$ cat src/rtl/morse_pkg.sv
// rtl/morse_pkg.sv - shared states, unit lengths and letter code table for the Morse transmitter
package morse_pkg;

    typedef enum logic [1:0] {
        IDLE  = 2'd0,
        MARK  = 2'd1,
        SPACE = 2'd2,
        WGAP  = 2'd3
    } state_t;

    localparam logic [1:0] DOT_UNITS   = 2'd1;
    localparam logic [1:0] DASH_UNITS  = 2'd3;
    localparam logic [1:0] SPACE_UNITS = 2'd1;
    localparam logic [1:0] WGAP_UNITS  = 2'd3;

    typedef struct packed {
        logic [3:0] pattern;
        logic [2:0] len;
    } code_t;

    // Pattern is left-aligned: bit 3 is the first symbol, 1 = dash.
    function automatic code_t morse_code(input logic [2:0] letter);
        code_t c;
        case (letter)
            3'd0:    c = {4'b0100, 3'd2};
            3'd1:    c = {4'b1000, 3'd4};
            3'd2:    c = {4'b1010, 3'd4};
            3'd3:    c = {4'b1000, 3'd3};
            3'd4:    c = {4'b0000, 3'd1};
            3'd5:    c = {4'b0010, 3'd4};
            3'd6:    c = {4'b1100, 3'd3};
            default: c = {4'b0000, 3'd4};
        endcase
        return c;
    endfunction

endpackage

$ cat src/rtl/morse_tick_gen.sv
// rtl/morse_tick_gen.sv - free-running Morse unit tick with synchronous clear
module morse_tick_gen #(
    parameter int TICK_CYCLES = 25000000,
    parameter int TICK_W      = $clog2(TICK_CYCLES)
) (
    input  logic clk,
    input  logic reset,
    input  logic clr,
    output logic tick
);

    localparam logic [TICK_W-1:0] LAST = TICK_W'(TICK_CYCLES - 1);

    logic [TICK_W-1:0] cnt_q;

    always_ff @(posedge clk or negedge reset) begin
        if (!reset) begin
            cnt_q <= '0;
        end else if (clr || cnt_q == LAST) begin
            cnt_q <= '0;
        end else begin
            cnt_q <= cnt_q + 1'b1;
        end
    end

    assign tick = (cnt_q == LAST);

endmodule

$ cat src/rtl/morse_letter_tx.sv
// rtl/morse_letter_tx.sv - serialises one Morse letter (A-H) onto tx; MORSE_REPEAT_EN adds word-gap repeat
module morse_letter_tx
    import morse_pkg::*;
#(
    parameter int TICK_CYCLES = 25000000,
    parameter int TICK_W      = $clog2(TICK_CYCLES)
) (
    input  logic       clk,
    input  logic       reset,
    input  logic       start,
    input  logic [2:0] letter,
    output logic       tx,
    output logic       busy,
    output logic       done
);

    state_t     state_q, state_d;
    logic [3:0] pat_q, pat_d;
    logic [2:0] len_q, len_d;
    logic [2:0] idx_q, idx_d;
    logic [1:0] unit_q, unit_d;
    logic       tx_q, tx_d;
    logic       busy_q, busy_d;
    logic       done_q, done_d;
    logic       tick;
    logic       clr;
    logic [1:0] mark_units;
    code_t      code;

    // Every state change restarts the unit timer so each phase is whole units long.
    assign clr = (state_d != state_q);

    morse_tick_gen #(
        .TICK_CYCLES(TICK_CYCLES),
        .TICK_W     (TICK_W)
    ) u_tick (
        .clk  (clk),
        .reset(reset),
        .clr  (clr),
        .tick (tick)
    );

    assign code       = morse_code(letter);
    assign mark_units = pat_q[3] ? DASH_UNITS : DOT_UNITS;

    always_comb begin
        state_d = state_q;
        pat_d   = pat_q;
        len_d   = len_q;
        idx_d   = idx_q;
        unit_d  = unit_q;
        tx_d    = tx_q;
        busy_d  = busy_q;
        done_d  = 1'b0;

        if (state_q != IDLE && tick) begin
            unit_d = unit_q + 2'd1;
        end

        case (state_q)
            IDLE: begin
                if (start) begin
                    pat_d   = code.pattern;
                    len_d   = code.len;
                    idx_d   = 3'd0;
                    unit_d  = 2'd0;
                    state_d = MARK;
                    tx_d    = 1'b1;
                    busy_d  = 1'b1;
                end
            end
            MARK: begin
                if (tick && unit_q == mark_units - 2'd1) begin
                    unit_d = 2'd0;
                    tx_d   = 1'b0;
                    if (idx_q == len_q - 3'd1) begin
                        done_d = 1'b1;
`ifdef MORSE_REPEAT_EN
                        if (start) begin
                            state_d = WGAP;
                        end else begin
                            state_d = IDLE;
                            busy_d  = 1'b0;
                        end
`else
                        state_d = IDLE;
                        busy_d  = 1'b0;
`endif
                    end else begin
                        state_d = SPACE;
                    end
                end
            end
            SPACE: begin
                if (tick && unit_q == SPACE_UNITS - 2'd1) begin
                    unit_d  = 2'd0;
                    pat_d   = {pat_q[2:0], 1'b0};
                    idx_d   = idx_q + 3'd1;
                    state_d = MARK;
                    tx_d    = 1'b1;
                end
            end
`ifdef MORSE_REPEAT_EN
            WGAP: begin
                if (tick && unit_q == WGAP_UNITS - 2'd1) begin
                    unit_d = 2'd0;
                    if (start) begin
                        pat_d   = code.pattern;
                        len_d   = code.len;
                        idx_d   = 3'd0;
                        state_d = MARK;
                        tx_d    = 1'b1;
                    end else begin
                        state_d = IDLE;
                        busy_d  = 1'b0;
                    end
                end
            end
`endif
            default: begin
                state_d = IDLE;
                unit_d  = 2'd0;
                tx_d    = 1'b0;
                busy_d  = 1'b0;
            end
        endcase
    end

    always_ff @(posedge clk or negedge reset) begin
        if (!reset) begin
            state_q <= IDLE;
            pat_q   <= 4'd0;
            len_q   <= 3'd0;
            idx_q   <= 3'd0;
            unit_q  <= 2'd0;
            tx_q    <= 1'b0;
            busy_q  <= 1'b0;
            done_q  <= 1'b0;
        end else begin
            state_q <= state_d;
            pat_q   <= pat_d;
            len_q   <= len_d;
            idx_q   <= idx_d;
            unit_q  <= unit_d;
            tx_q    <= tx_d;
            busy_q  <= busy_d;
            done_q  <= done_d;
        end
    end

    assign tx   = tx_q;
    assign busy = busy_q;
    assign done = done_q;

endmodule
$ cat config.mk
export PLATFORM = asap7
export DESIGN_NAME = morse_letter_tx
export DESIGN_NICKNAME = d
export VERILOG_FILES = /design/src/rtl/morse_pkg.sv /design/src/rtl/morse_tick_gen.sv /design/src/rtl/morse_letter_tx.sv
export SDC_FILE = /design/constraint.sdc
export NUM_CORES = 1
export LEC_CHECK = 0
export ABC_CLOCK_PERIOD_IN_PS = 320
export BUFFER_PORTS_ARGS = -buffer_cell BUFx4_ASAP7_75t_R
export CAP_MARGIN = 10
export CORE_UTILIZATION = 30
export CORNER = BC
export DETAILED_ROUTE_END_ITERATION = 6
export PLACE_DENSITY = 0.57
export SLEW_MARGIN = 40
export SYNTH_ARGS = -nofsm -noshare
export SYNTH_HDL_FRONTEND = slang
export SYNTH_SLANG_ARGS = --single-unit
$ cat constraint.sdc
# times in ps, capacitances in fF
create_clock -name clk -period 320 [get_ports clk]
set_clock_uncertainty 5 [all_clocks]
set_input_delay 0 -clock clk [delete_from_list [all_inputs] [get_ports clk]]
set_output_delay 0 -clock clk [all_outputs]
set_load 5 [all_outputs]
==> metrics.txt, run 1 <==
status finished, final reports clean; Critical Path End Type flop; Clk pwr share 0.236; Final nets 292; HPWL Detailed 390 um; Adder-Cell Fraction of Synth Area 0; first-pass GRT wire length 906 um; Tcrit/Tclk final 0.818; Die ar. 159 um2; vias in the first global route 1984; CTS Buf Count 5; Synth cell types 35; worst hold path type in -> reg; WP data required 342 ps; WL M4 26 um; TritonCTS clock tree built; Max Root-Sink Buffers 2; clock-pin slew on the worst setup and hold paths 26 ps; Slowest-stage cell, CP DFFASRHQNx1; CP Launch Point u_tick.cnt_q[0]; DRT antenna net count 0; Post-CTS Setup Repair Bufs 0; area leader, netlist DFFASRHQNx1; # clock sinks 41; Via-to-Cell Ratio 6.08; sequential share of the synthesized area 0.461; Worst setup SP type flop; Area growth syn-to-layout 17.1%; RD Place Congestion 0.534; P per Cell Area 10100 nW/um2; gr ovfl total 0; post-synthesis compound-gate area fraction 0.161; largest family of logic cells by synthesized area simple AND/OR/NAND/NOR gates; dpl cell area 38.0 um2; # H-tree levels 2; part of the power in registers 0.489; wirelength, routed 544 um; largest stage delay on the critical path 57 ps; Mapped Area 33.7 um2; startpoint of the worst hold path letter[1]; root buf cell BUFx2; routed len/inst 1.50 um; XOR/XNOR Fraction of Synth Area 0.0719; FF+latch count, synth 41; top cells by area, synth DFFASRHQNx1, AND2x2, AND3x1, OAI21x1, XOR2x2; Max VDD drop 3190 uV; final setup vio count 0; Setup CP Type reg -> reg; worst-path maximum fanout 7; cells after synthesis 225; die span in y 12.6 um; Fin Setup TNS 0 ps; post-synthesis simple-gate area fraction 0.261; CTS resizes 0; DRC Markers 0; DR WL M3 264 um; IO Count 9; core area 108 um2; Die W 12.6 um; Ys Warns 1; clock latency on the worst-skew pair 39 ps; Max Cap Violations 0; effective utilization at floorplan 0.312; Hold Buf Count CTS 10; Final Hold Vio Count 0; Pleak 19.6 nW; share of layout cells above drive strength 1 0.314; Int Power 260 uW; Sw Share 0.349; Slew Limit Fails 0; Antenna Cells 0; Comb power frac 0.275; fin area 39.4 um2; worst rel slew slack 0.550; Synth Area per Inst 0.150 um2; NetSw 139 uW; worst slew pin tran 144 ps; M2 wire length 244 um; num rows 38; Pre-antenna DRT Iters 2; min Tclk post-route 262 ps; Iter 0 DRT Violations 53; unrepaired setup endpoints after global routing no; filler instances 538; RR Startpoint u_tick.cnt_q[0]; All-Layer GR Usage 0.0425; Port Buffer Count 8; Data arrival, critical path 284 ps; highest clock rate 3820 MHz; largest net degree at the start of global routing 42; post-synth top area share 0.461; CP Cell Sequence OR5x2, OR3x2, OR2x2, OR3x4, XOR2x2, AND2x2; routed vias 2206
[power groups by stage]
stage	Sequential [mW]	Clock [mW]	Combinational, mW
finish	0.196	0.0943	0.110
global route	0.198	0.102	0.115
CTS	0.196	0.0973	0.110
detailed placement	0.200	0	0.107
global placement	0.200	0	0.107
floorplan	0.196	0	0.0915
[cell usage after synthesis, drive strengths merged]
library cell,number
NOR3,1
TIEHI,1
AND5,1
OA22,3
AOI221,1
AND4,10
OR3,12
OAI22,1
OR4,2
OA211,5
NOR2,6
OR2,6
BUF,6
NAND2,12
AO33,1
AO32,1
AO21,11
OR5,3
XNOR2,6
INV,21
AOI21,7
AND3,19
XOR2,9
AND2,21
DFFASRHQN,41
OAI21,13
OA21,5
[worst max-delay path: cells and delay by family (launching register included)]
kind                      cells  cell delay, ps
DFF                           1              57
xor gates and xnor gates      1              25
and+or+nand+nor               5             162
[area by class of cell]
cell class                 instances  area (um2)  share of cell area
clock buffer                       7       0.510              0.0129
clock inverter                     1      0.0875             0.00222
inverter                          21       0.919              0.0233
multi-input combinational        156        16.7               0.423
sequential                        41        15.5               0.394
tap                               76        2.22              0.0562
tie                               41        1.79              0.0455
timing repair buffer              20        1.71              0.0433
[sequential cells by signal, summed over array words and instances (netlist names)]
name          cells
busy              1
idx_q             3
len_q             3
tx                1
state_q           2
done              1
pat_q             3
unit_q            2
u_tick.cnt_q     25
[per-stage QoR]
step           setup slack (ps)  hold slack, ps  cells  utilization  power [mW]
6_report                   58.3            3.04    363        0.365       0.400
5_1_grt                    50.4           0.764    363        0.365       0.414
4_1_cts                    56.6            1.38    362        0.364       0.403
3_5_place_dp               62.0            10.5    344        0.352       0.307
3_3_place_gp               64.4            9.64    344        0.352       0.307
2_1_floorplan              65.0           -21.9    265            -       0.287
[cell families (layout without fill, tap and decap cells)]
family,after synthesis,count (layout)
and+or+nand+nor,93,93
DFF,41,41
AOI/OAI and AO/OA,48,48
buffers and inverters,27,49
xor gates and xnor gates,15,15
other,1,41
[cell usage in the layout, fill, tap and decap left out, types with 5 or more instances in the layout]
| cell type | count |
|---|---|
| DFFASRHQNx1 | 41 |
| TIEHIx1 | 41 |
| INVx1 | 21 |
| AND2x2 | 20 |
| AND3x1 | 19 |
| BUFx2 | 18 |
| OAI21x1 | 13 |
| NAND2x1 | 12 |
| AO21x1 | 11 |
| AND4x1 | 10 |
| XOR2x2 | 9 |
| BUFx4 | 8 |
| OR3x1 | 7 |
| AOI21x1 | 7 |
| NOR2x1 | 6 |
| XNOR2x2 | 5 |
| OA21x2 | 5 |
| OA211x2 | 5 |
[routing by layer]
layer	part of all wire	track usage
M6	0	0
M7	0	0
M3	0.49	0.0797
M5	0.017	0.0102
M2	0.45	0.106
M4	0.048	0.0131
[path summary, 6_finish.rpt]
path	endpoint	slack, ps	cells past startpoint
max in group asynchronous	u_tick.cnt_q[13]	263	4
hold reg to reg	pat_q[1]	33	1
min in group asynchronous	len_q[0]	9	4
setup / recovery	u_tick.cnt_q[17]	58	6
hold / removal	pat_q[1]	3	5
setup reg to reg	u_tick.cnt_q[17]	58	6
No activity file was read; power rests on OpenSTA's default activity.
==> inputs of run 2 (changes only) <==
--- a/config.mk
+++ b/config.mk
@@ -5,7 +5,7 @@
 export SDC_FILE = /design/constraint.sdc
 export NUM_CORES = 1
 export LEC_CHECK = 0
-export ABC_CLOCK_PERIOD_IN_PS = 320
+export ABC_CLOCK_PERIOD_IN_PS = 250
 export BUFFER_PORTS_ARGS = -buffer_cell BUFx4_ASAP7_75t_R
 export CAP_MARGIN = 10
 export CORE_UTILIZATION = 30
==> constraint.sdc (replaced) <==
# times in ps, capacitances in fF
create_clock -name clk -period 250 [get_ports clk]
set_clock_uncertainty 5 [all_clocks]
set_input_delay 0 -clock clk [delete_from_list [all_inputs] [get_ports clk]]
set_output_delay 0 -clock clk [all_outputs]
set_load 5 [all_outputs]
==> run 2 against run 1 <==
  * First-iteration DRC count decreased by 45%
  * Utilization increased by 0.90 points
  * Combinational power increased by 50%
  * Sequential power up 23%
  * Final area up 2.5%
  * Critical path type unchanged
==> metrics.txt, run 2 (synthesis results as in run 1) <==
die span in y 12.6 um; first-pass GRT wire length 961 um; IO Count 9; WP data required 272 ps; Die W 12.6 um; DRT antenna net count 0; commonest cells after routing, fill and taps aside DFFASRHQNx1, TIEHIx1, INVx1; Pleak 21.0 nW; Fin Setup TNS 0 ps; total power 529 uW; P per Cell Area 13100 nW/um2; Die ar. 159 um2; Top reg by flops u_tick.cnt_q; worst setup margin 8.60 ps; placed insts 356; CP Launch Point u_tick.cnt_q[4]; routed len/inst 1.56 um; Critical Path End Type flop; # H-tree levels 2; min Tclk post-route 241 ps; share of layout cells above drive strength 1 0.339; clock-pin slew on the worst setup and hold paths 28 ps; Tcrit/Tclk final 0.966; Via-to-Cell Ratio 6.02; Antenna Cells 0; Iter 0 DRT Violations 29; wirelength, routed 582 um; routed vias 2252; effective utilization at floorplan 0.312; GR M3 Demand/Resource 0.0865; Data arrival, critical path 264 ps; Pre-antenna DRT Iters 3; vias in the first global route 2093; Max Root-Sink Buffers 2; Max Cap Violations 0; worst-path maximum fanout 6; Area growth syn-to-layout 20.0%; worst rel slew slack 0.579; Post-Layout Cell Count 374; WHS 3.05 ps; filler instances 530; Worst setup SP type flop; # clock sinks 41; pre-CTS WS 14.0 ps; DRC Markers 0; Reg2Reg Setup Slack 9 ps; Final Hold Vio Count 0; Most Crowded Layer GR M2; unrepaired setup endpoints after global routing no; Seq. cell area 15.5 um2; Port Buffer Count 8; GR Util M2 0.109; RD Place Congestion 0.529; All-Layer GR Usage 0.0456; final setup vio count 0; worst hold path type in -> reg; FF-to-FF End u_tick.cnt_q[17]; Reg2Reg Depth 6; Multi-input gate area 16.7 um2; crit path to u_tick.cnt_q[17]; Final nets 303; HPWL Detailed 422 um; highest clock rate 4140 MHz; num rows 38; worst slew pin tran 135 ps; clock latency on the worst-skew pair 40 ps; fin area 40.4 um2; Setup CP Type reg -> reg; status finished, final reports clean; largest net degree at the start of global routing 42; max reg flops 25; root buf cell BUFx2; dpl cell area 39.1 um2; TritonCTS clock tree built; final core utilization 0.374; core area 108 um2; CTS Buf Count 5; gr ovfl total 0; M4 usage 0.0121; Slew Limit Fails 0; Max VDD drop 2930 uV; RR Startpoint u_tick.cnt_q[4]
==> run 2: cell types whose count changed in the layout (fill, tap and decap cells not counted), sizes merged <==
cell and delta:
BUF +11
==> run 2: worst max-delay path: stages, from the launching register on <==
cell         delay [ps]
DFFASRHQNx1          49
OR5x2                48
OR3x2                29
OR2x2                24
OR3x4                35
XOR2x2               24
AND2x2               14
==> run 2: power by group <==
part	switching, mW	internal (mW)	total [mW]
clock	0.0816	0.0399	0.122
combinational	0.0725	0.0928	0.165
sequential	0.0285	0.214	0.242
total	0.183	0.346	0.529
==> run 2: worst min path at each step <==
stage | from | end | slack (ps) | cells past startpoint
2_1_floorplan | reset | busy | -22 | 0
3_3_place_gp | reset | tx | 12 | 1
3_5_place_dp | reset | pat_q[1] | 11 | 1
4_1_cts | letter[1] | pat_q[1] | 0.5 | 5
5_1_grt | letter[1] | len_q[2] | 0.5 | 5
6_report | letter[1] | pat_q[1] | 3 | 5
==> run 2: final cells by class <==
type	instances	share of cell area
timing repair buffer	31	0.0664
clock buffer	7	0.0126
tie	41	0.0444
tap	76	0.0548
inverter	21	0.0227
multi-input combinational	156	0.412
clock inverter	1	0.00216
sequential	41	0.385
==> run 2: metal layers <==
metal	wire, um	share of wire	vias up
M3	280	0.48	79
M4	30	0.052	11
M1	-	-	879
M5	16	0.027	0
M7	0	0	-
M6	0	0	0
M2	255	0.44	1283
==> run 2: repair_timing <==
action / 4_1_cts / 5_1_grt
hold endpoints to repair: 48 / 0
setup buffers: 0 / 0
endpoints found under the setup margin: 0 / 0
hold buffers: 10 / 0
resized for setup: 0 / 0
==> inputs of run 3 (changes only) <==
--- a/config.mk
+++ b/config.mk
@@ -5,13 +5,13 @@
 export SDC_FILE = /design/constraint.sdc
 export NUM_CORES = 1
 export LEC_CHECK = 0
-export ABC_CLOCK_PERIOD_IN_PS = 250
+export ABC_CLOCK_PERIOD_IN_PS = 200
 export BUFFER_PORTS_ARGS = -buffer_cell BUFx4_ASAP7_75t_R
 export CAP_MARGIN = 10
 export CORE_UTILIZATION = 30
 export CORNER = BC
 export DETAILED_ROUTE_END_ITERATION = 6
-export PLACE_DENSITY = 0.57
+export PLACE_DENSITY = 0.58
 export SLEW_MARGIN = 40
 export SYNTH_ARGS = -nofsm -noshare
 export SYNTH_HDL_FRONTEND = slang
==> constraint.sdc (replaced) <==
# times in ps, capacitances in fF
create_clock -name clk -period 200 [get_ports clk]
set_clock_uncertainty 5 [all_clocks]
set_input_delay 0 -clock clk [delete_from_list [all_inputs] [get_ports clk]]
set_output_delay 0 -clock clk [all_outputs]
set_load 5 [all_outputs]
==> run 3 against run 2 <==
  * The run now ends with negative setup slack unresolved
  * Global-route usage grew 0.21 points
  * Register-to-register slack lost 33 ps
  * Count of clock-buffer cells in the layout shrank 1
  * First-iteration DRC count grew 62%
  * Cell count grew 8.8%
  * Non-clock buffer count grew 34
  * Sequential share of layout area shrank 3.4 points
  * Maximum frequency grew 7.8%
  * Largest cell class unchanged
==> metrics.txt, run 3 (synthesis results as in run 1) <==
status finished, violations left; failing checks negative setup slack; gr ovfl total 0; wirelength, routed 607 um; Port Buffer Count 8; Antenna Cells 0; Pleak 26.8 nW; worst slew pin tran 132 ps; Die ar. 159 um2; Worst setup SP type flop; commonest cells after routing, fill and taps aside BUFx3, DFFASRHQNx1, TIEHIx1; core area 108 um2; Setup CP Type reg -> reg; CP Cell Sequence OR5x2, OR3x2, OR2x6, OR3x4, XOR2x2, AND2x2; WP data required 225 ps; CTS Buf Count 5; IO Count 9; routed vias 2360; HPWL Detailed 435 um; worst hold path type in -> reg; Iter 0 DRT Violations 47; Max Cap Violations 0; Area growth syn-to-layout 31.5%; Die W 12.6 um; dpl cell area 41.6 um2; RD Place Congestion 0.545; highest clock rate 4460 MHz; vias in the first global route 2207; # H-tree levels 2; P per Cell Area 15700 nW/um2; Critical Path End Type flop; total power 696 uW; share of layout cells above drive strength 1 0.420; Slew Limit Fails 0; final core utilization 0.410; min Tclk post-route 224 ps; All-Layer GR Usage 0.0477; largest net degree at the start of global routing 42; TritonCTS clock tree built; DR WL M3 299 um; DRT antenna net count 0; Tcrit/Tclk final 1.12; root buf cell BUFx2; unrepaired setup endpoints after global routing yes; M2 wire length 255 um; routed len/inst 1.49 um; final setup vio count 36; clock latency on the worst-skew pair 40 ps; WL M4 37 um; # clock sinks 41; max reg flops 25; filler instances 552; clock-pin slew on the worst setup and hold paths 27 ps; Data arrival, critical path 249 ps; Fin Setup TNS -488 ps; worst-path maximum fanout 5; Max Root-Sink Buffers 2; die span in y 12.6 um; Final nets 337; Slowest-stage cell, CP DFFASRHQNx1; Via-to-Cell Ratio 5.80; DRC Markers 0; Final Hold Vio Count 0; largest stage delay on the critical path 47 ps; Max VDD drop 3430 uV; first-pass GRT wire length 1010 um; Pre-antenna DRT Iters 2; num rows 38; most common cell after layout, fill and taps aside BUFx3; WHS 2.35 ps; worst setup margin -24.0 ps; fin area 44.3 um2; Top reg by flops u_tick.cnt_q; Max Used Layer M5; effective utilization at floorplan 0.312; worst rel slew slack 0.588
[run 3: cell count changes in the layout (fill, tap and decap cells not counted), sizes merged]
cell / previous run / this run
BUF: 38 / 71
[run 3: worst max-delay path, delay by kind of cell, from the launching register on]
family	cells	cell delay [ps]
xor+xnor	1	24
flops	1	47
simple gates	5	137
[run 3: final timing paths]
path / depth (start not counted) / startpoint / slack (ps) / to
worst max-delay path: 6 / u_tick.cnt_q[0] / -24 / u_tick.cnt_q[17]
worst min-delay path: 5 / letter[1] / 2 / pat_q[1]
worst max register to register: 6 / u_tick.cnt_q[0] / -24 / u_tick.cnt_q[17]
worst min register to register: 1 / pat_q[1] / 33 / pat_q[1]
max in group asynchronous: 3 / reset / 159 / u_tick.cnt_q[7]
min in group asynchronous: 3 / reset / 3 / u_tick.cnt_q[20]
[run 3: cell type report]
cell class | instances | area [um2] | share of cell area
clock buffers | 6 | 0.539 | 0.0122
clock inverters | 1 | 0.0875 | 0.00198
inverters | 21 | 0.919 | 0.0207
multi-input cells | 156 | 17.4 | 0.392
flip-flops and latches | 41 | 15.5 | 0.351
well taps | 76 | 2.22 | 0.0500
tie cells | 41 | 1.79 | 0.0405
repair buffers | 65 | 5.82 | 0.131
[run 3: power by group]
part | total [mW] | switching, mW | internal (mW)
Combinational | 0.239 | 0.104 | 0.135
Clock | 0.160 | 0.100 | 0.0597
Sequential | 0.297 | 0.0302 | 0.267
Total | 0.696 | 0.235 | 0.462
[run 3: timing repair]
| item | 4_1_cts | 5_1_grt |
|---|---|---|
| pin swaps | 20 | 2 |
| setup buffers | 4 | 1 |
| hold buffers | 10 | 0 |
| gates cloned | 2 | 0 |
| gates resized for setup | 11 | 0 |
| endpoints found under the setup margin | 37 | 38 |
| endpoints found under the hold margin | 48 | 0 |
[run 3: per-stage QoR]
stage	worst slack (ps)	instances
after CTS	-24.5	406
after floorplan	-50.1	265
after global routing	-28.6	407
after global placement	-25.3	383
final	-24.0	407
after detailed placement	-27.7	383
[run 3: metal layers]
metal  vias to the layer above  global-route usage
M7                           -                   0
M6                           0                   0
M5                           0              0.0137
M4                          12              0.0106
M3                          86              0.0954
M2                        1316               0.113
M1                         946                   -
